--- src/rtl/led_pwm_dimmer_if.sv ---
// LED pattern bus into the PWM dimmer: requested pattern and brightness in, PWM drive and
// frame marker out. The pattern source uses the master modport, the dimmer the slave modport.
interface led_pwm_dimmer_if #(
    parameter int N_LED    = 8,
    parameter int PWM_BITS = 8
);
    logic [N_LED-1:0]    led_in;
    logic [PWM_BITS-1:0] bright;
    logic [N_LED-1:0]    led_out;
    logic                frame_start;

    modport master (output led_in, output bright, input led_out, input frame_start);
    modport slave  (input led_in, input bright, output led_out, output frame_start);
endinterface

--- src/rtl/led_pwm_dimmer.sv ---
// Per-LED PWM output stage; duty values latch only at frame boundaries so pins never glitch.
// Define LED_PWM_FADE_EN to step each duty by one per frame toward its target instead of jumping.
module led_pwm_lane #(
    parameter int PWM_BITS = 8
) (
    input  logic                clk,
    input  logic                rst,
    input  logic                wrap_i,
    input  logic                lit_i,
    input  logic [PWM_BITS-1:0] bright_i,
    input  logic [PWM_BITS-1:0] cnt_i,
    output logic                led_o
);
    logic [PWM_BITS-1:0] duty_q, duty_d, target;
    logic                led_q;

    always_comb begin
        target = lit_i ? bright_i : '0;
        duty_d = duty_q;
        if (wrap_i) begin
`ifdef LED_PWM_FADE_EN
            if (duty_q < target)      duty_d = duty_q + 1'b1;
            else if (duty_q > target) duty_d = duty_q - 1'b1;
`else
            duty_d = target;
`endif
        end
    end

    // Compare uses the pre-edge duty, so a new duty shows at the pin one cycle after the wrap.
    always_ff @(posedge clk or negedge rst) begin
        if (!rst) begin
            duty_q <= '0;
            led_q  <= 1'b0;
        end else begin
            duty_q <= duty_d;
            led_q  <= (cnt_i < duty_q);
        end
    end

    assign led_o = led_q;
endmodule

module led_pwm_dimmer #(
    parameter int N_LED    = 8,
    parameter int PWM_BITS = 8,
    parameter int PRESCALE = 390
) (
    input  logic            clk,
    input  logic            rst,
    led_pwm_dimmer_if.slave bus
);
    localparam int               PRE_W    = (PRESCALE > 1) ? $clog2(PRESCALE) : 1;
    localparam logic [PRE_W-1:0] PRE_LAST = PRE_W'(PRESCALE - 1);

    logic [PRE_W-1:0]    pre_q, pre_d;
    logic [PWM_BITS-1:0] cnt_q, cnt_d;
    logic                fs_q;
    logic                step, wrap;
    logic [N_LED-1:0]    led_w;

    always_comb begin
        step  = (pre_q == PRE_LAST);
        wrap  = step && (&cnt_q);
        pre_d = step ? '0 : pre_q + 1'b1;
        cnt_d = step ? cnt_q + 1'b1 : cnt_q;
    end

    always_ff @(posedge clk or negedge rst) begin
        if (!rst) begin
            pre_q <= '0;
            cnt_q <= '0;
            fs_q  <= 1'b0;
        end else begin
            pre_q <= pre_d;
            cnt_q <= cnt_d;
            fs_q  <= wrap;
        end
    end

    for (genvar i = 0; i < N_LED; i++) begin : g_lane
        led_pwm_lane #(.PWM_BITS(PWM_BITS)) u_lane (
            .clk      (clk),
            .rst      (rst),
            .wrap_i   (wrap),
            .lit_i    (bus.led_in[i]),
            .bright_i (bus.bright),
            .cnt_i    (cnt_q),
            .led_o    (led_w[i])
        );
    end

    assign bus.led_out     = led_w;
    assign bus.frame_start = fs_q;
endmodule
--- src/flat_wrapper.sv ---
// flat-port wrapper written by rule: the top's interface ports become plain ports
module led_pwm_dimmer_flat 
#(
    parameter int N_LED    = 8,
    parameter int PWM_BITS = 8,
    parameter int PRESCALE = 390
)
  (clk, rst, bus_led_in, bus_bright, bus_led_out, bus_frame_start);
  led_pwm_dimmer_if #(.N_LED(N_LED), .PWM_BITS(PWM_BITS)) bus_i ();
  input  logic clk;
  input  logic rst;
  input wire logic [$bits(bus_i.led_in)-1:0] bus_led_in;
  input wire logic [$bits(bus_i.bright)-1:0] bus_bright;
  output wire logic [$bits(bus_i.led_out)-1:0] bus_led_out;
  output wire logic [$bits(bus_i.frame_start)-1:0] bus_frame_start;
  assign bus_i.led_in = bus_led_in;
  assign bus_i.bright = bus_bright;
  assign bus_led_out = bus_i.led_out;
  assign bus_frame_start = bus_i.frame_start;
  led_pwm_dimmer #(.N_LED(N_LED), .PWM_BITS(PWM_BITS), .PRESCALE(PRESCALE)) u_core (.clk(clk), .rst(rst), .bus(bus_i));
endmodule
--- config.mk ---
export PLATFORM = ihp-sg13g2
export DESIGN_NAME = led_pwm_dimmer_flat
export DESIGN_NICKNAME = d
export VERILOG_FILES = /design/src/rtl/led_pwm_dimmer_if.sv /design/src/rtl/led_pwm_dimmer.sv /design/src/flat_wrapper.sv
export SDC_FILE = /design/constraint.sdc
export NUM_CORES = 1
export LEC_CHECK = 0
export BUFFER_PORTS_ARGS = -buffer_cell sg13g2_buf_2
export CORE_UTILIZATION = 55
export CTS_CLUSTER_SIZE = 7
export DETAILED_ROUTE_END_ITERATION = 16
export MAX_ROUTING_LAYER = Metal4
export PLACE_DENSITY = 0.75
export RECOVER_POWER = 50
export SYNTH_ARGS = -nofsm -noshare
export SYNTH_HDL_FRONTEND = slang
export SYNTH_SLANG_ARGS = --single-unit
export TNS_END_PERCENT = 5
--- constraint.sdc ---
create_clock -name clk -period 2.3 [get_ports clk]
set_clock_uncertainty 0.2 [all_clocks]
set_input_delay 0.46 -clock clk [delete_from_list [all_inputs] [get_ports clk]]
set_output_delay 0.46 -clock clk [all_outputs]
set_load 0.02 [all_outputs]
--- ihp-sg13g2_excerpts/config.mk ---
# Some lines of ihp-sg13g2/config.mk
# A value set with ?= is a default, which the design's own settings replace.
export DONT_USE_CELLS += \
sg13g2_lgcp_1 \
sg13g2_sighold \
sg13g2_slgcp_1 \
sg13g2_dfrbp_2
export MIN_ROUTING_LAYER    ?= Metal2
export MAX_ROUTING_LAYER    ?= Metal5
--- ihp-sg13g2_excerpts/tech.lef ---
# Some lines of ihp-sg13g2/lef/sg13g2_tech.lef
LAYER Metal2
  TYPE ROUTING ;
  DIRECTION VERTICAL ;
  PITCH 0.48 ;
  WIDTH 0.20 ;
END Metal2
LAYER Metal3
  TYPE ROUTING ;
  DIRECTION HORIZONTAL ;
  PITCH 0.42 ;
  WIDTH 0.20 ;
END Metal3
LAYER Metal4
  TYPE ROUTING ;
  DIRECTION VERTICAL ;
  PITCH 0.48 ;
  WIDTH 0.20 ;
END Metal4
LAYER Metal5
  TYPE ROUTING ;
  DIRECTION HORIZONTAL ;
  PITCH 0.42 ;
  WIDTH 0.20 ;
END Metal5
# Some lines of ihp-sg13g2/lef/sg13g2_stdcell.lef
SITE CoreSite
  CLASS CORE ;
  SIZE 0.48 BY 3.78 ;
END CoreSite
--- ihp-sg13g2_excerpts/setRC.tcl ---
# Some lines of ihp-sg13g2/setRC.tcl
# kohm/um and pF/um, for estimates until the routed wires are extracted.
set_layer_rc -layer Metal2 -resistance 2.53519E-03 -capacitance 1.69121E-04
set_layer_rc -layer Metal3 -resistance 1.54329E-03 -capacitance 1.82832E-04
set_layer_rc -layer Metal4 -resistance 6.31424E-04 -capacitance 1.66454E-04
set_layer_rc -layer Metal5 -resistance 6.84051E-04 -capacitance 8.57431E-05
set_wire_rc -signal -resistance 2.07259E-03 -capacitance 1.73072E-04
set_wire_rc -clock -resistance 2.48603E-03 -capacitance 1.44812E-04
--- ihp-sg13g2_excerpts/cells.lib ---
/* Parts of the Liberty data used for synthesis and timing (excerpt, values as in the source). It
   holds, for a selection of cell families, the type with the most total area after synthesis of the
   first run. Some cells of the worst setup path after synthesis of the first run are included.
   Delay tables are given for some arcs of that path. Further tables are examples, with their first
   few index points only. Other cells, attributes and tables are omitted. */
/* ihp-sg13g2/lib/sg13g2_stdcell_typ_1p20V_25C.lib */
library (sg13g2_stdcell_typ_1p20V_25C) {
  delay_model : table_lookup;
  capacitive_load_unit (1,pf);
  leakage_power_unit : "1pW";
  time_unit : "1ns";
  voltage_unit : "1V";
  nom_temperature : 25;
  nom_voltage : 1.2;
  operating_conditions (sg13g2_stdcell_typ_1p20V_25C) {
    process : 1;
    temperature : 25;
    voltage : 1.2;
  }
  power_lut_template (POWER_7x7ds1) {
    variable_1 : input_transition_time;
    variable_2 : total_output_net_capacitance;
  }
  lu_table_template (TIMING_DELAY_7x7ds1) {
    variable_1 : input_net_transition;
    variable_2 : total_output_net_capacitance;
  }
  power_lut_template (passive_POWER_7x1ds1) {
    variable_1 : input_transition_time;
  }
  cell (sg13g2_and3_2) {
    area : 12.7008;
    pin (X) {
      direction : "output";
      function : "(A*B*C)";
      timing () {
        related_pin : "C";
        timing_sense : positive_unate;
        timing_type : combinational;
        cell_rise (TIMING_DELAY_7x7ds1) {
          index_1 ("0.0186, 0.0966, 0.174, 0.3294, 0.6408, 1.263, 2.5074");
          index_2 ("0.001, 0.0468, 0.078, 0.1296, 0.216, 0.36, 0.6");
          values ( \
            "0.125011, 0.213921, 0.259106, 0.331764, 0.452431, 0.652379, 0.985949", \
            "0.155033, 0.24422, 0.289768, 0.362592, 0.483089, 0.683346, 1.01735", \
            "0.177916, 0.268346, 0.313975, 0.386821, 0.507461, 0.707623, 1.04194", \
            "0.214039, 0.307874, 0.353932, 0.426961, 0.547623, 0.747927, 1.08125", \
            "0.269278, 0.368721, 0.416187, 0.488563, 0.609242, 0.809538, 1.14272", \
            "0.345158, 0.458917, 0.507058, 0.581662, 0.701029, 0.901316, 1.23455", \
            "0.446099, 0.582405, 0.6359, 0.712721, 0.834024, 1.0353, 1.36764" \
          );
        }
      }
    }
    pin (A) {
      direction : "input";
      capacitance : 0.00255446;
    }
    pin (B) {
      direction : "input";
      capacitance : 0.00252396;
    }
    pin (C) {
      direction : "input";
      capacitance : 0.00252784;
    }
  }
  cell (sg13g2_dfrbpq_1) {
    area : 48.9888;
    cell_leakage_power : 510.516;
    pin (Q) {
      direction : "output";
      function : "IQ";
    }
    pin (CLK) {
      direction : "input";
      capacitance : 0.00276968;
      internal_power () {
        rise_power (passive_POWER_7x1ds1) {
          index_1 ("0.0186, 0.0966");
          values ( \
            "0.0110468, 0.0106605" \
          );
        }
      }
    }
    pin (D) {
      direction : "input";
      capacitance : 0.00141962;
    }
    pin (RESET_B) {
      direction : "input";
      capacitance : 0.00508666;
    }
    ff (IQ,IQN) {
      clear : "RESET_B'";
      clocked_on : "CLK";
      next_state : "D";
    }
  }
  cell (sg13g2_inv_1) {
    area : 5.4432;
    cell_leakage_power : 63.0032;
    pin (Y) {
      direction : "output";
      function : "!(A)";
    }
    pin (A) {
      direction : "input";
      capacitance : 0.00286745;
    }
  }
  cell (sg13g2_nand3_1) {
    area : 9.072;
    cell_leakage_power : 87.1848;
    pin (Y) {
      direction : "output";
      function : "!(A*B*C)";
    }
    pin (A) {
      direction : "input";
      capacitance : 0.00287977;
    }
    pin (B) {
      direction : "input";
      capacitance : 0.00300949;
    }
    pin (C) {
      direction : "input";
      capacitance : 0.00297917;
    }
  }
  cell (sg13g2_nor2_1) {
    area : 7.2576;
    cell_leakage_power : 82.9235;
    pin (Y) {
      direction : "output";
      function : "!(A+B)";
    }
    pin (A) {
      direction : "input";
      capacitance : 0.00304068;
    }
    pin (B) {
      direction : "input";
      capacitance : 0.00291906;
    }
  }
  cell (sg13g2_o21ai_1) {
    area : 9.072;
    cell_leakage_power : 126.64;
    pin (Y) {
      direction : "output";
      function : "!((A1+A2)*B1)";
      internal_power () {
        related_pin : "B1";
        rise_power (POWER_7x7ds1) {
          index_1 ("0.0186, 0.0966, 0.174");
          index_2 ("0.001, 0.0234, 0.039");
          values ( \
            "0.00172614, 0.00224959, 0.00224182", \
            "0.00156982, 0.00200902, 0.00204874", \
            "0.00172095, 0.00186158, 0.00200056" \
          );
        }
      }
    }
    pin (A1) {
      direction : "input";
      capacitance : 0.00337155;
    }
    pin (A2) {
      direction : "input";
      capacitance : 0.0033406;
    }
    pin (B1) {
      direction : "input";
      capacitance : 0.00320963;
    }
  }
  cell (sg13g2_or4_1) {
    area : 14.5152;
    pin (X) {
      direction : "output";
      function : "(A+B+C+D)";
      timing () {
        related_pin : "B";
        timing_sense : positive_unate;
        timing_type : combinational;
        cell_fall (TIMING_DELAY_7x7ds1) {
          index_1 ("0.0186, 0.0966, 0.174, 0.3294, 0.6408, 1.263, 2.5074");
          index_2 ("0.001, 0.0234, 0.039, 0.0648, 0.108, 0.18, 0.3");
          values ( \
            "0.181325, 0.268258, 0.309495, 0.371542, 0.469797, 0.630878, 0.897487", \
            "0.207851, 0.294941, 0.336359, 0.39829, 0.496781, 0.65741, 0.924235", \
            "0.227657, 0.315357, 0.35701, 0.419156, 0.517663, 0.678368, 0.945088", \
            "0.258387, 0.349032, 0.391333, 0.45422, 0.553224, 0.714335, 0.981001", \
            "0.302247, 0.398725, 0.442148, 0.507058, 0.606433, 0.768389, 1.03559", \
            "0.357029, 0.466293, 0.512459, 0.57855, 0.680087, 0.842298, 1.10993", \
            "0.432133, 0.563084, 0.615348, 0.686853, 0.790873, 0.955316, 1.22272" \
          );
        }
      }
    }
    pin (A) {
      direction : "input";
      capacitance : 0.00258785;
    }
    pin (B) {
      direction : "input";
      capacitance : 0.00249715;
    }
    pin (C) {
      direction : "input";
      capacitance : 0.00246439;
    }
    pin (D) {
      direction : "input";
      capacitance : 0.00238229;
    }
  }
}
Word level (Yosys, flattened, before mapping)
Index checks and enable logic that the tools add are counted.
Word-level totals
  word-level logic and storage cells: 41
  bits of input ports: 18
  register bits after elaboration: 90
  output and inout bits: 9
Cells by class
  magnitude comparators: 8
  reduce and logical (&&, ||, !) cells: 2
  equal/unequal tests: 1
  mux-type cells: 9
  $add $sub $neg: 2
Operators by type and width (count)
  < comparator 8 bit: 8
  2-to-1 mux 8 bit: 8
  adder 9 x 1 -> 9 bit (second input constant): 1
  equality test 9 bit (second input constant): 1
  2-to-1 mux 9 bit: 1
  adder 8 x 1 -> 8 bit (second input constant): 1
  AND reduction 8 bit: 1
  logical AND 1 bit: 1

Longest topological paths before layout
Gate-level depths: netlist of the first run.
  depth after elaboration: 2
  gate-level depth with buffers: 10
  depth with buffers taken out: 6

Hierarchy
From an unflattened synthesis of the first run, not the netlist that was laid out.
Second synthesis, totals
  cell total of the unflattened synthesis: 533
  area, all modules: 8409.4 um^2
By module, submodules not included
  led_pwm_lane: instances 8, cells each 58, seq. area each 440.9 um^2, area each 867.2 um^2
  led_pwm_dimmer: instances 1, cells each 69, seq. area each 881.8 um^2, area each 1471.4 um^2

Worst setup path before layout of the first run
No wires, ideal clock.
  path type: reg-to-reg
  start: register u_core.pre_q[4]
  end: register u_core.g_lane[0].u_lane.duty_q[5]
  data required time: 1.973 ns
  data arrival time: 1.357 ns
  period minus slack after synthesis: 1.683 ns
  setup time: 0.127 ns
  stages on the path, launching flop included: 11
  slack: 0.617 ns
  buffers on the path: 4
  cell sequence: dfrbpq_1 or4_1 nor4_2 buf_8 and4_1 and3_2 buf_8 buf_16 buf_16 nand3_1 o21ai_1
Between the ends
  longest elaborated chain between the ends: 2
RTL lines
  start: declaration: line led_pwm_dimmer.sv:56  | logic [PRE_W-1:0] pre_q, pre_d;
  start signal: assignment: line led_pwm_dimmer.sv:75  | pre_q <= pre_d;
  equality test 9 bit: line led_pwm_dimmer.sv:63  | step = (pre_q == PRE_LAST);
  logical AND 1 bit: line led_pwm_dimmer.sv:64  | wrap = step && (&cnt_q);
  end signal: assignment: line led_pwm_dimmer.sv:36  | duty_q <= duty_d;
  end: declaration: line led_pwm_dimmer.sv:14  | logic [PWM_BITS-1:0] duty_q, duty_d, target;
No other way between the ends.
A chain may end at the register's enable or synchronous reset.

Worst setup path in the final report of the first run
  start: register u_core.pre_q[4]
  end: register u_core.g_lane[0].u_lane.duty_q[7]
Same word-level chain as after synthesis.

The excerpt's cells in the synthesized netlist of the first run
Cells by type
  dfrbpq_1: count 90, area 4409.0 um^2
  o21ai_1: count 90, area 816.5 um^2
  nand3_1: count 69, area 626.0 um^2
  inv_1: count 73, area 397.4 um^2
  nor2_1: count 40, area 290.3 um^2
  or4_1: count 1, area 14.5 um^2
  and3_2: count 1, area 12.7 um^2
  types not in the excerpt (20): count 185, area 2175.0 um^2
  all cells: count 549, area 8741.4 um^2

Slew, load and delay along the worst setup path after synthesis of the first run
No wires, ideal clock.
Launch
  path type: reg-to-reg
  launch clock arrival: 0.0000 ns
Arc by arc
  dfrbpq_1: arc CLK -> Q, transitions rise -> fall, slew at the input 0.0000 ns, fanout 5, load 0.0167 pF, arc delay 0.1836 ns
  or4_1: arc B -> X, transitions fall -> fall, slew at the input 0.0594 ns, fanout 2, load 0.0088 pF, arc delay 0.2255 ns
  nor4_2: arc C -> Y, transitions fall -> rise, slew at the input 0.0606 ns, fanout 1, load 0.0087 pF, arc delay 0.1508 ns
  buf_8: arc A -> X, transitions rise -> rise, slew at the input 0.1379 ns, fanout 10, load 0.0315 pF, arc delay 0.1191 ns
  and4_1: arc C -> X, transitions rise -> rise, slew at the input 0.0344 ns, fanout 2, load 0.0077 pF, arc delay 0.1663 ns
  and3_2: arc C -> X, transitions rise -> rise, slew at the input 0.0577 ns, fanout 1, load 0.0087 pF, arc delay 0.1551 ns
  buf_8: arc A -> X, transitions rise -> rise, slew at the input 0.0449 ns, fanout 3, load 0.0348 pF, arc delay 0.0819 ns
  buf_16: arc A -> X, transitions rise -> rise, slew at the input 0.0318 ns, fanout 10, load 0.1302 pF, arc delay 0.0880 ns
  buf_16: arc A -> X, transitions rise -> rise, slew at the input 0.0464 ns, fanout 10, load 0.0310 pF, arc delay 0.0754 ns
  nand3_1: arc C -> Y, transitions rise -> fall, slew at the input 0.0230 ns, fanout 1, load 0.0031 pF, arc delay 0.0714 ns
  o21ai_1: arc B1 -> Y, transitions fall -> rise, slew at the input 0.0574 ns, fanout 1, load 0.0014 pF, arc delay 0.0396 ns
End of the path
  data arrival time: 1.3567 ns
  data required time: 1.9735 ns
  slack: 0.6168 ns

==> flow_metrics.env, run 1 <==
export IMPL_synth_comb_area_leader="simple AND/OR/NAND/NOR gates"
export IMPL_tap_cell_count=0
export IMPL_cp_required_ps=2300
export IMPL_synth_flop_cell="dfrbpq_1"
export IMPL_yosys_area_top_type="dfrbpq_1"
export IMPL_vias=3904
export IMPL_yosysUniqueCellTypes=27
export IMPL_power_frac_clock_pct=31.7
export IMPL_crit_top_cell="buf_1"
export IMPL_path_depth=8
export IMPL_crit_chain="or4_1 > nor4_2 > and4_1 > and3_2 > buf_1 > buf_1 > nand3_1 > o21ai_1"
export IMPL_setup_violations_final=0
export IMPL_status="complete, but fails checks"
export IMPL_grt_max_degree=17
export IMPL_postLayoutCellArea_mm2=0.00904
export IMPL_p_comb_share_pct=2.0
export IMPL_yosysSeqAreaShare_pct=50.4
export IMPL_drt_iter0_markers=179
export IMPL_netlist_instances=549
export IMPL_rsz0062_at_grt="no"
export IMPL_grt_overflow_total=0
export IMPL_synth_seq_cells=90
export IMPL_maxCapViolCount=0
export IMPL_die_area_mm2=0.0259
export IMPL_synth_area_mux_share_pct=0
export IMPL_synth_compound_area_share_pct=15.2
export IMPL_critPathLaunch="u_core.pre_q[4]$_DFF_PN0_"
export IMPL_startpoint_type="register"
export IMPL_dp_slack_ps=387
export IMPL_violations="max-fanout violations"
export IMPL_slew_violations=0
export IMPL_end_kind="register"
export IMPL_antenna_found_initial=0
export IMPL_clk_pin_slew_ps=40
export IMPL_cts_tree="built"
export IMPL_ir_drop_uv=5870
export IMPL_clock_path_buffers=2
export IMPL_p_sw_share_pct=15.0
export IMPL_reg2reg_slack_ps=340
export IMPL_drv_fanout=1
export IMPL_routedWlPerCell_um=24.9
export IMPL_finalWeightedCongestion=0.574
export IMPL_dr_pass1_iters=4
export IMPL_cp_arrival_ps=1960
export IMPL_timing_rr_start="u_core.pre_q[4]$_DFF_PN0_"
export IMPL_via_per_inst=6.44
export IMPL_dpl_instance_area_mm2=0.00862
export IMPL_power_total_w=0.00291
export IMPL_slew_headroom_pct=89.0
export IMPL_port_buffers=26
export IMPL_syn_cell_area_mm2=0.00874
export IMPL_intPower_w=0.00247
export IMPL_crit_family="simple AND/OR/NAND/NOR gates"
export IMPL_die_y_um=161
export IMPL_crit_end="u_core.g_lane[0].u_lane.duty_q[7]$_DFFE_PN0P_"
export IMPL_antenna_left=0
export IMPL_rr_worst_depth=8
export IMPL_cts_hold_buf=0
export IMPL_grt_pass1_vias=3966
export IMPL_crit_type="register to register"
export IMPL_synth_avg_cell_area_um2=15.9
export IMPL_layout_drive_gt1_share_pct=7.26
export IMPL_leakagePower_nw=431
export IMPL_drc_errors=0
export IMPL_ys_warnings_count=1
export IMPL_tightest_slew_ps=277
export IMPL_fin_crit_sh_pct=85.2
export IMPL_grt_use_total_pct=11.6
export IMPL_antenna_cells=0
export IMPL_hold_viol=0
export IMPL_syn_to_final_growth_pct=3.38
export IMPL_final_fill_count=813
export IMPL_row_count=32
export IMPL_period_minus_slack_ps=1960
export IMPL_fp_dieW_um=161
export IMPL_switchingPower_w=0.000436
export IMPL_drt_wl_total_mm=15.1
export IMPL_root_buffer="buf_4"
export IMPL_core_area_mm2=0.0152
export IMPL_max_stage_delay_ps=240
export IMPL_crit_path_max_fanout=8
export IMPL_nNetsFinal=620
export IMPL_synth_area_leaders="dfrbpq_1 50%, o21ai_1 9.3%, nand3_1 7.2%"
export IMPL_hp_class="register to register"
export IMPL_post_cts_setup_buffers=0
export IMPL_start_util_pct=57.5
export IMPL_cts_max_level=4
export IMPL_p_seq_share_pct=66.2
export IMPL_synth_fp_nets=567
export IMPL_dp_hpwl_mm=11.0
export IMPL_ctsResizeCount=0
export IMPL_synth_top_area_share_pct=50.4
export IMPL_grt_first_pass_wirelength_mm=25.2
export IMPL_cts_sinks=90
export IMPL_max_freq_mhz=510
export IMPL_final_setup_worst_slack_ps=341
export IMPL_tns_ps=0
export IMPL_hold_ws_ps=99.5
export IMPL_critical_path_slowest_cell="or4_1"
export IMPL_synth_simple_gate_area_share_pct=18.3
export IMPL_path_buf_inv=2
export IMPL_power_density_mw_per_mm2=322
export IMPL_clk_latency_ps=340
export IMPL_ios=27
export IMPL_cts_buffers=17
export IMPL_r2r_end="u_core.g_lane[0].u_lane.duty_q[7]$_DFFE_PN0P_"
export IMPL_synth_xor_area_share_pct=2.32
-- power groups by stage --
stage | clock network [W] | registers [W] | logic (W)
final | 0.000922 | 0.00193 | 0.0000592
after global routing | 0.000990 | 0.00192 | 0.0000650
after CTS | 0.000934 | 0.00192 | 0.0000597
after detailed placement | 0 | 0.00194 | 0.0000594
after global placement | 0 | 0.00194 | 0.0000586
after floorplan | 0 | 0.00194 | 0.0000192
-- state kept, by name, summed over array words and instances, names as in the netlist --
name / flops
u_core.g_lane.u_lane.led_o: 8
u_core.bus.frame_start: 1
u_core.g_lane.u_lane.duty_q: 64
u_core.pre_q: 9
u_core.cnt_q: 8
-- per-stage QoR --
step           cells  utilization (%)
3_3_place_gp     583             56.7
5_1_grt          606             59.4
2_1_floorplan    549                -
6_report         606             59.4
3_5_place_dp     583             56.7
4_1_cts          606             59.4
-- per-layer routing --
metal / GRT usage, % / wire length, um / vias up
Metal5: - / 0 / -
Metal4: 0.192 / 507 / 0
Metal3: 12.8 / 6600 / 109
Metal2: 21.6 / 8010 / 1791
Metal1: - / - / 2004
-- cells by family after synthesis --
family / Yosys count
AO/OA/AOI/OAI: 135
XOR/XNOR: 14
buffers and inverters: 125
flip-flops: 90
AND/OR/NAND/NOR: 185
-- cell usage in the layout, fill, tap and decap left out --
cell type / instances
nor2_1: 40
nor4_2: 1
nor3_1: 1
or4_1: 1
buf_1: 61
or3_1: 7
nand4_1: 2
and4_1: 2
nand3_1: 69
xnor2_1: 11
a21oi_1: 17
buf_2: 25
a22oi_1: 11
inv_1: 79
dfrbpq_1: 90
a221oi_1: 14
nand2b_1: 11
a21o_1: 3
and3_2: 1
and3_1: 1
buf_8: 16
nor2b_1: 8
nand3b_1: 1
nand2_1: 40
buf_4: 1
xor2_1: 3
o21ai_1: 90
-- how the worst min path moves through the flow --
stage / startpoint / end / slack, ps / cells after the start
2_1_floorplan: u_core.pre_q[6]$_DFF_PN0_ / u_core.pre_q[6]$_DFF_PN0_ / 70 / 1
3_3_place_gp: u_core.pre_q[3]$_DFF_PN0_ / u_core.pre_q[3]$_DFF_PN0_ / 80 / 1
3_5_place_dp: u_core.g_lane[5].u_lane.duty_q[0]$_DFFE_PN0P_ / u_core.g_lane[5].u_lane.duty_q[0]$_DFFE_PN0P_ / 90 / 2
4_1_cts: u_core.g_lane[3].u_lane.duty_q[0]$_DFFE_PN0P_ / u_core.g_lane[3].u_lane.duty_q[0]$_DFFE_PN0P_ / 100 / 2
5_1_grt: u_core.pre_q[6]$_DFF_PN0_ / u_core.pre_q[6]$_DFF_PN0_ / 110 / 1
6_report: u_core.pre_q[6]$_DFF_PN0_ / u_core.pre_q[6]$_DFF_PN0_ / 100 / 1
-- cell usage after synthesis (all sizes together) (2+ instances only) --
cell type and count:
a21o 3, a21oi 17, a221oi 14, a22oi 11, and3 2, and4 2, buf 52, dfrbpq 90
inv 73, nand2 40, nand2b 11, nand3 69, nand4 2, nor2 40, nor2b 8, o21ai 90
or3 7, xnor2 11, xor2 3
-- area by class of cell --
class,count,area (um2),share of cell area (%)
inverters,73,397,4.40
flip-flops and latches,90,4410,48.8
multi-input cells,334,3140,34.7
clock buffers,17,392,4.34
clock inverters,6,32.7,0.361
repair buffers,86,670,7.41
Note: power is estimated with default switching activity, not from simulation.
==> inputs of run 2 (changes only) <==
--- a/config.mk
+++ b/config.mk
@@ -5,12 +5,13 @@
 export SDC_FILE = /design/constraint.sdc
 export NUM_CORES = 1
 export LEC_CHECK = 0
+export ABC_AREA = 1
 export BUFFER_PORTS_ARGS = -buffer_cell sg13g2_buf_2
 export CORE_UTILIZATION = 55
 export CTS_CLUSTER_SIZE = 7
 export DETAILED_ROUTE_END_ITERATION = 16
 export MAX_ROUTING_LAYER = Metal4
-export PLACE_DENSITY = 0.75
+export PLACE_DENSITY = 0.74
 export RECOVER_POWER = 50
 export SYNTH_ARGS = -nofsm -noshare
 export SYNTH_HDL_FRONTEND = slang
==> run 2 against run 1 <==
The run still ends with max-fanout violations unresolved. Register-to-register slack better by 40 ps. Area after synthesis up 17%. Total power up 1.6%. Wire length up 18%. Hold slack worse by 8.4 ps. Maximum frequency up 2.2%. First-iteration DRC count up 10%. Sequential power about the same. Sequential share of layout area down 6.8 points. Combinational power up 53%. Core utilization down 1.0 points. Via count up 12%. Critical path type unchanged. Critical endpoint is now u_core.g_lane[7].u_lane.duty_q[6]$_DFFE_PN0P_.
==> flow_metrics.env, run 2 <==
export IMPL_status="complete, but fails checks"
export IMPL_violations="max-fanout violations"
export IMPL_synth_fp_nets=707
export IMPL_cts_sinks=90
export IMPL_ys_warnings_count=1
export IMPL_die_y_um=171
export IMPL_netlist_instances=689
export IMPL_top_regs="u_core.g_lane.u_lane.duty_q (64), u_core.pre_q (9)"
export IMPL_vias=4357
export IMPL_clk_latency_ps=340
export IMPL_clk_pin_slew_ps=40
export IMPL_slew_violations=0
export IMPL_postLayoutCellArea_mm2=0.0105
export IMPL_routedWlPerCell_um=24.1
export IMPL_start_util_pct=57.0
export IMPL_grt_overflow_total=0
export IMPL_setup_violations_final=0
export IMPL_cts_buffers=17
export IMPL_nNetsFinal=753
export IMPL_power_density_mw_per_mm2=281
export IMPL_grt_first_pass_wirelength_mm=29.4
export IMPL_cts_max_level=4
export IMPL_yosysSeqAreaShare_pct=43.0
export IMPL_leakagePower_nw=525
export IMPL_crit_path_max_fanout=8
export IMPL_hold_viol=0
export IMPL_drc_errors=0
export IMPL_top_usage_layer="Metal2"
export IMPL_synth_area_leaders="dfrbpq_1 43%, nand2_2 13%, nand2_1 11%"
export IMPL_dp_hpwl_mm=13.6
export IMPL_startpoint_type="register"
export IMPL_maxCapViolCount=0
export IMPL_root_buffer="buf_4"
export IMPL_antenna_cells=0
export IMPL_crit_type="register to register"
export IMPL_metal3_usage_pct=13.6
export IMPL_dpl_instance_area_mm2=0.0101
export IMPL_drt_wl_total_mm=17.8
export IMPL_cts_hold_buf=0
export IMPL_grt_max_degree=17
export IMPL_cp_required_ps=2320
export IMPL_ctsResizeCount=0
export IMPL_grt_pass1_vias=4580
export IMPL_synth_seq_cells=90
export IMPL_use_metal2_pct=22.3
export IMPL_finalWeightedCongestion=0.605
export IMPL_syn_cell_area_mm2=0.0102
export IMPL_largest_register="u_core.g_lane.u_lane.duty_q"
export IMPL_final_fill_count=990
export IMPL_dp_slack_ps=428
export IMPL_yosys_area_top_type="dfrbpq_1"
export IMPL_syn_to_final_growth_pct=2.41
export IMPL_port_buffers=26
export IMPL_hold_ws_ps=91.2
export IMPL_multi_input_area_mm2=0.00471
export IMPL_end_kind="register"
export IMPL_tap_cell_count=0
export IMPL_yosysUniqueCellTypes=24
export IMPL_max_freq_mhz=521
export IMPL_whs_path_depth=1
export IMPL_ir_drop_uv=4330
export IMPL_drt_iter0_markers=197
export IMPL_post_route_util_pct=58.4
export IMPL_clock_path_buffers=2
export IMPL_antenna_found_initial=0
export IMPL_final_common_cell="nand2_1"
export IMPL_synth_avg_cell_area_um2=14.9
export IMPL_core_area_mm2=0.0180
export IMPL_metal4_usage_pct=0
export IMPL_cts_tree="built"
export IMPL_rsz0062_at_grt="no"
export IMPL_grt_use_total_pct=12.1
export IMPL_fin_crit_sh_pct=83.4
export IMPL_antenna_left=0
export IMPL_die_area_mm2=0.0294
export IMPL_slew_headroom_pct=86.2
export IMPL_drv_fanout=1
export IMPL_synth_flop_cell="dfrbpq_1"
export IMPL_yosysMostFrequentCell="nand2_1"
export IMPL_final_cell_mix="161 x nand2_1, 123 x nand2_2, 90 x dfrbpq_1"
export IMPL_tns_ps=0
export IMPL_post_cts_setup_buffers=0
export IMPL_via_per_inst=5.90
export IMPL_regArea_mm2=0.00441
export IMPL_final_setup_worst_slack_ps=382
export IMPL_row_count=35
export IMPL_rr_worst_depth=9
export IMPL_tightest_slew_ps=346
export IMPL_cp_arrival_ps=1940
export IMPL_ios=27
export IMPL_synth_top_area_share_pct=43.0
export IMPL_period_minus_slack_ps=1920
export IMPL_hp_class="register to register"
export IMPL_fp_dieW_um=171
export IMPL_dr_pass1_iters=4
export IMPL_synthTopCellsByCount="161 x nand2_1, 123 x nand2_2, 90 x dfrbpq_1"
export IMPL_largest_reg_flops=64
export IMPL_layout_drive_gt1_share_pct=23.1
==> run 2: cell types whose count changed after synthesis, moves of 12 or more <==
cell	before	now
o21ai_1	90	10
nand3b_1	1	64
nand2_2	0	123
inv_1	73	51
buf_2	16	4
nand2_1	40	161
nand3_1	69	11
a221oi_1	14	0
buf_1	20	39
==> run 2: metal layers <==
layer / wire length, um / up-vias / share of wire (%)
Metal1: - / 2306 / -
Metal4: 488 / 0 / 2.7
Metal3: 7990 / 83 / 45
Metal5: 0 / - / 0
Metal2: 9360 / 1968 / 52
==> run 2: layout make-up <==
cell class	instances	area share, %
Multi-Input combinational cell	489	44.9
Clock buffer	17	3.74
Clock inverter	6	0.311
Sequential cell	90	42.0
Inverter	51	2.65
Timing Repair Buffer	86	6.43
==> run 2: path summary, 6_finish.rpt <==
check	startpoint	end	slack, ps
hold reg to reg	u_core.pre_q[6]$_DFF_PN0_	u_core.pre_q[6]$_DFF_PN0_	90
setup reg to reg	u_core.cnt_q[2]$_DFFE_PN0P_	u_core.g_lane[7].u_lane.duty_q[6]$_DFFE_PN0P_	380
setup / recovery	u_core.cnt_q[2]$_DFFE_PN0P_	u_core.g_lane[7].u_lane.duty_q[6]$_DFFE_PN0P_	380
hold / removal	u_core.pre_q[6]$_DFF_PN0_	u_core.pre_q[6]$_DFF_PN0_	90
max in group asynchronous	rst	u_core.g_lane[2].u_lane.duty_q[1]$_DFFE_PN0P_	1140
min in group asynchronous	rst	u_core.g_lane[6].u_lane.duty_q[2]$_DFFE_PN0P_	200
==> run 2: metrics by stage <==
step / cells / power (W)
after global placement: 716 / 0.00203
after detailed placement: 716 / 0.00203
after floorplan: 689 / 0.00199
after CTS: 739 / 0.00297
after global routing: 739 / 0.00304
final: 739 / 0.00295
==> run 2: logic make-up after synthesis <==
family | Yosys count | synth area share [%]
buffers and inverters | 110 | 11.0
AOI/OAI and AO/OA | 37 | 3.62
and+or+nand+nor | 432 | 39.5
xor gates and xnor gates | 20 | 2.83
DFF | 90 | 43.0
==> run 2: critical path: stages, from the launching register on <==
cell and delay, ps:
dfrbpq_1 240, nand3_1 170, nor2_2 110, nand2_2 80, nor4_2 260, buf_1 230
buf_1 170, buf_1 170, nand3b_1 130, nand2_2 40
==> run 2: power breakdown <==
part | internal (W) | total (W) | switching [W]
clock network | 0.000533 | 0.000936 | 0.000403
logic | 0.0000361 | 0.0000908 | 0.0000546
registers | 0.00192 | 0.00192 | 0
==> inputs of run 3 (changes only) <==
==> constraint.sdc (replaced) <==
create_clock -name clk -period 1.93 [get_ports clk]
set_clock_uncertainty 0.2 [all_clocks]
set_input_delay 0.386 -clock clk [delete_from_list [all_inputs] [get_ports clk]]
set_output_delay 0.386 -clock clk [all_outputs]
set_load 0.02 [all_outputs]
==> run 3 against run 2 <==
Largest cell class unchanged. Highest routed layer unchanged. Register-to-register slack worse by 260 ps. Hold slack worse by 4.4 ps. The flow still finishes with violations (max-fanout violations). Final area up 0.62%. First-iteration DRC count down 1.5%. Combinational power up 17%. Core utilization up 0.36 points. Critical path type unchanged. Wire length down 2.2%. Sequential power up 19%.
==> flow_metrics.env, run 3 (synthesis results as in run 2) <==
export IMPL_status="complete, but fails checks"
export IMPL_violations="max-fanout violations"
export IMPL_tap_cell_count=0
export IMPL_regArea_mm2=0.00441
export IMPL_final_fill_count=1005
export IMPL_period_minus_slack_ps=1800
export IMPL_critPathLaunch="u_core.cnt_q[3]$_DFFE_PN0P_"
export IMPL_largest_reg_flops=64
export IMPL_grt_overflow_total=0
export IMPL_via_per_inst=5.90
export IMPL_setup_violations_final=0
export IMPL_nNetsFinal=759
export IMPL_tns_ps=0
export IMPL_hp_class="register to register"
export IMPL_die_y_um=171
export IMPL_drc_errors=0
export IMPL_row_count=35
export IMPL_grt_first_pass_wirelength_mm=28.7
export IMPL_ir_drop_uv=16100
export IMPL_dr_pass1_iters=4
export IMPL_finalWeightedCongestion=0.606
export IMPL_wl_metal2_mm=8.94
export IMPL_drv_fanout=1
export IMPL_antenna_left=0
export IMPL_placed_cells=721
export IMPL_drt_iter0_markers=194
export IMPL_cts_max_level=4
export IMPL_hold_viol=0
export IMPL_wl_metal3_mm=8.01
export IMPL_layout_drive_gt1_share_pct=24.6
export IMPL_hp_start="u_core.pre_q[6]$_DFF_PN0_"
export IMPL_top_regs="u_core.g_lane.u_lane.duty_q (64), u_core.pre_q (9)"
export IMPL_timing_rr_start="u_core.cnt_q[3]$_DFFE_PN0P_"
export IMPL_grt_pass1_vias=4559
export IMPL_grt_use_total_pct=11.8
export IMPL_max_freq_mhz=554
export IMPL_final_common_cell="nand2_1"
export IMPL_ios=27
export IMPL_power_density_mw_per_mm2=334
export IMPL_crit_path_max_fanout=7
export IMPL_clk_pin_slew_ps=40
export IMPL_root_buffer="buf_4"
export IMPL_maxCapViolCount=0
export IMPL_syn_to_final_growth_pct=3.05
export IMPL_cts_sinks=90
export IMPL_clock_path_buffers=2
export IMPL_tightest_slew_ps=329
export IMPL_routedWlPerCell_um=23.4
export IMPL_start_util_pct=57.0
export IMPL_final_cell_mix="161 x nand2_1, 123 x nand2_2, 90 x dfrbpq_1"
export IMPL_die_area_mm2=0.0294
export IMPL_clk_latency_ps=340
export IMPL_cts_buffers=17
export IMPL_largest_register="u_core.g_lane.u_lane.duty_q"
export IMPL_vias=4398
export IMPL_rsz0062_at_grt="no"
export IMPL_cp_arrival_ps=1830
export IMPL_end_kind="register"
export IMPL_slew_headroom_pct=86.9
export IMPL_antenna_cells=0
export IMPL_startpoint_type="register"
export IMPL_dp_hpwl_mm=13.5
export IMPL_leakagePower_nw=518
export IMPL_crit_type="register to register"
export IMPL_multi_input_area_mm2=0.00471
export IMPL_fin_crit_sh_pct=93.5
export IMPL_fp_dieW_um=171
export IMPL_drt_wl_total_mm=17.5
export IMPL_grt_max_degree=17
export IMPL_fin_cells=745
export IMPL_slew_violations=0
export IMPL_core_area_mm2=0.0180
export IMPL_port_buffers=26
export IMPL_cts_tree="built"
export IMPL_antenna_found_initial=0
export IMPL_route_metal4_wl_um=502
export IMPL_cp_required_ps=1950
==> run 3: changes by cell type in the layout (fill, tap and decap cells not counted) <==
cell / change
buf_1: -6
buf_2: +12
==> run 3: area by class of cell <==
class / instances / share of cell area, %
sequential: 90 / 41.8
multi-input combinational: 489 / 44.6
clock buffer: 17 / 3.71
clock inverter: 6 / 0.309
timing repair buffer: 92 / 7.01
inverter: 51 / 2.63
==> run 3: path summary, 6_finish.rpt <==
| kind | end | slack [ps] | depth (start not counted) |
|---|---|---|---|
| setup / recovery | u_core.g_lane[5].u_lane.duty_q[6]$_DFFE_PN0P_ | 130 | 10 |
| hold / removal | u_core.pre_q[6]$_DFF_PN0_ | 90 | 1 |
| setup reg to reg | u_core.g_lane[5].u_lane.duty_q[6]$_DFFE_PN0P_ | 130 | 10 |
| hold reg to reg | u_core.pre_q[6]$_DFF_PN0_ | 90 | 1 |
| max in group asynchronous | u_core.g_lane[6].u_lane.duty_q[7]$_DFFE_PN0P_ | 740 | 3 |
| min in group asynchronous | u_core.g_lane[2].u_lane.duty_q[4]$_DFFE_PN0P_ | 230 | 1 |
==> run 3: repair_timing <==
action / in CTS / in global routing
hold buffers: 0 / 0
setup buffers: 0 / 1
gates resized for setup: 0 / 0
endpoints found under the setup margin: 0 / 1
==> run 3: power by group <==
part / switching [W] / total, W / internal [W]
Combinational: 0.0000632 / 0.000106 / 0.0000430
Sequential: 0 / 0.00229 / 0.00229
Clock: 0.000489 / 0.00112 / 0.000635
==> run 3: through the flow <==
stage / instance area, um2 / power [W] / setup WS (ps) / hold WS [ps] / util [%]
3_3_place_gp: 10100 / 0.00242 / 253 / 70.7 / 56.4
2_1_floorplan: 10200 / 0.00237 / 538 / 60.5 / -
5_1_grt: 10600 / 0.00362 / 7.33 / 91.4 / 58.7
4_1_cts: 10600 / 0.00354 / 168 / 86.1 / 58.8
6_report: 10600 / 0.00352 / 126 / 86.7 / 58.7
3_5_place_dp: 10100 / 0.00242 / 189 / 76.3 / 56.4
==> run 3: metal layers <==
metal / track usage, % / part of all wire, % / vias to the layer above
Metal2: 20.8 / 51 / 2004
Metal4: 0.124 / 2.9 / 0
Metal3: 13.9 / 46 / 79
Metal5: - / 0 / -
Metal1: - / - / 2315
==> run 3: worst max-delay path, stage by stage, from the launching register on <==
cell and delay [ps]:
dfrbpq_1 270, inv_1 150, nor2_2 100, nand2_2 80, nor4_2 140, buf_2 130, buf_1 140, buf_1 130
buf_1 160, nand3b_1 140, nand2_2 50
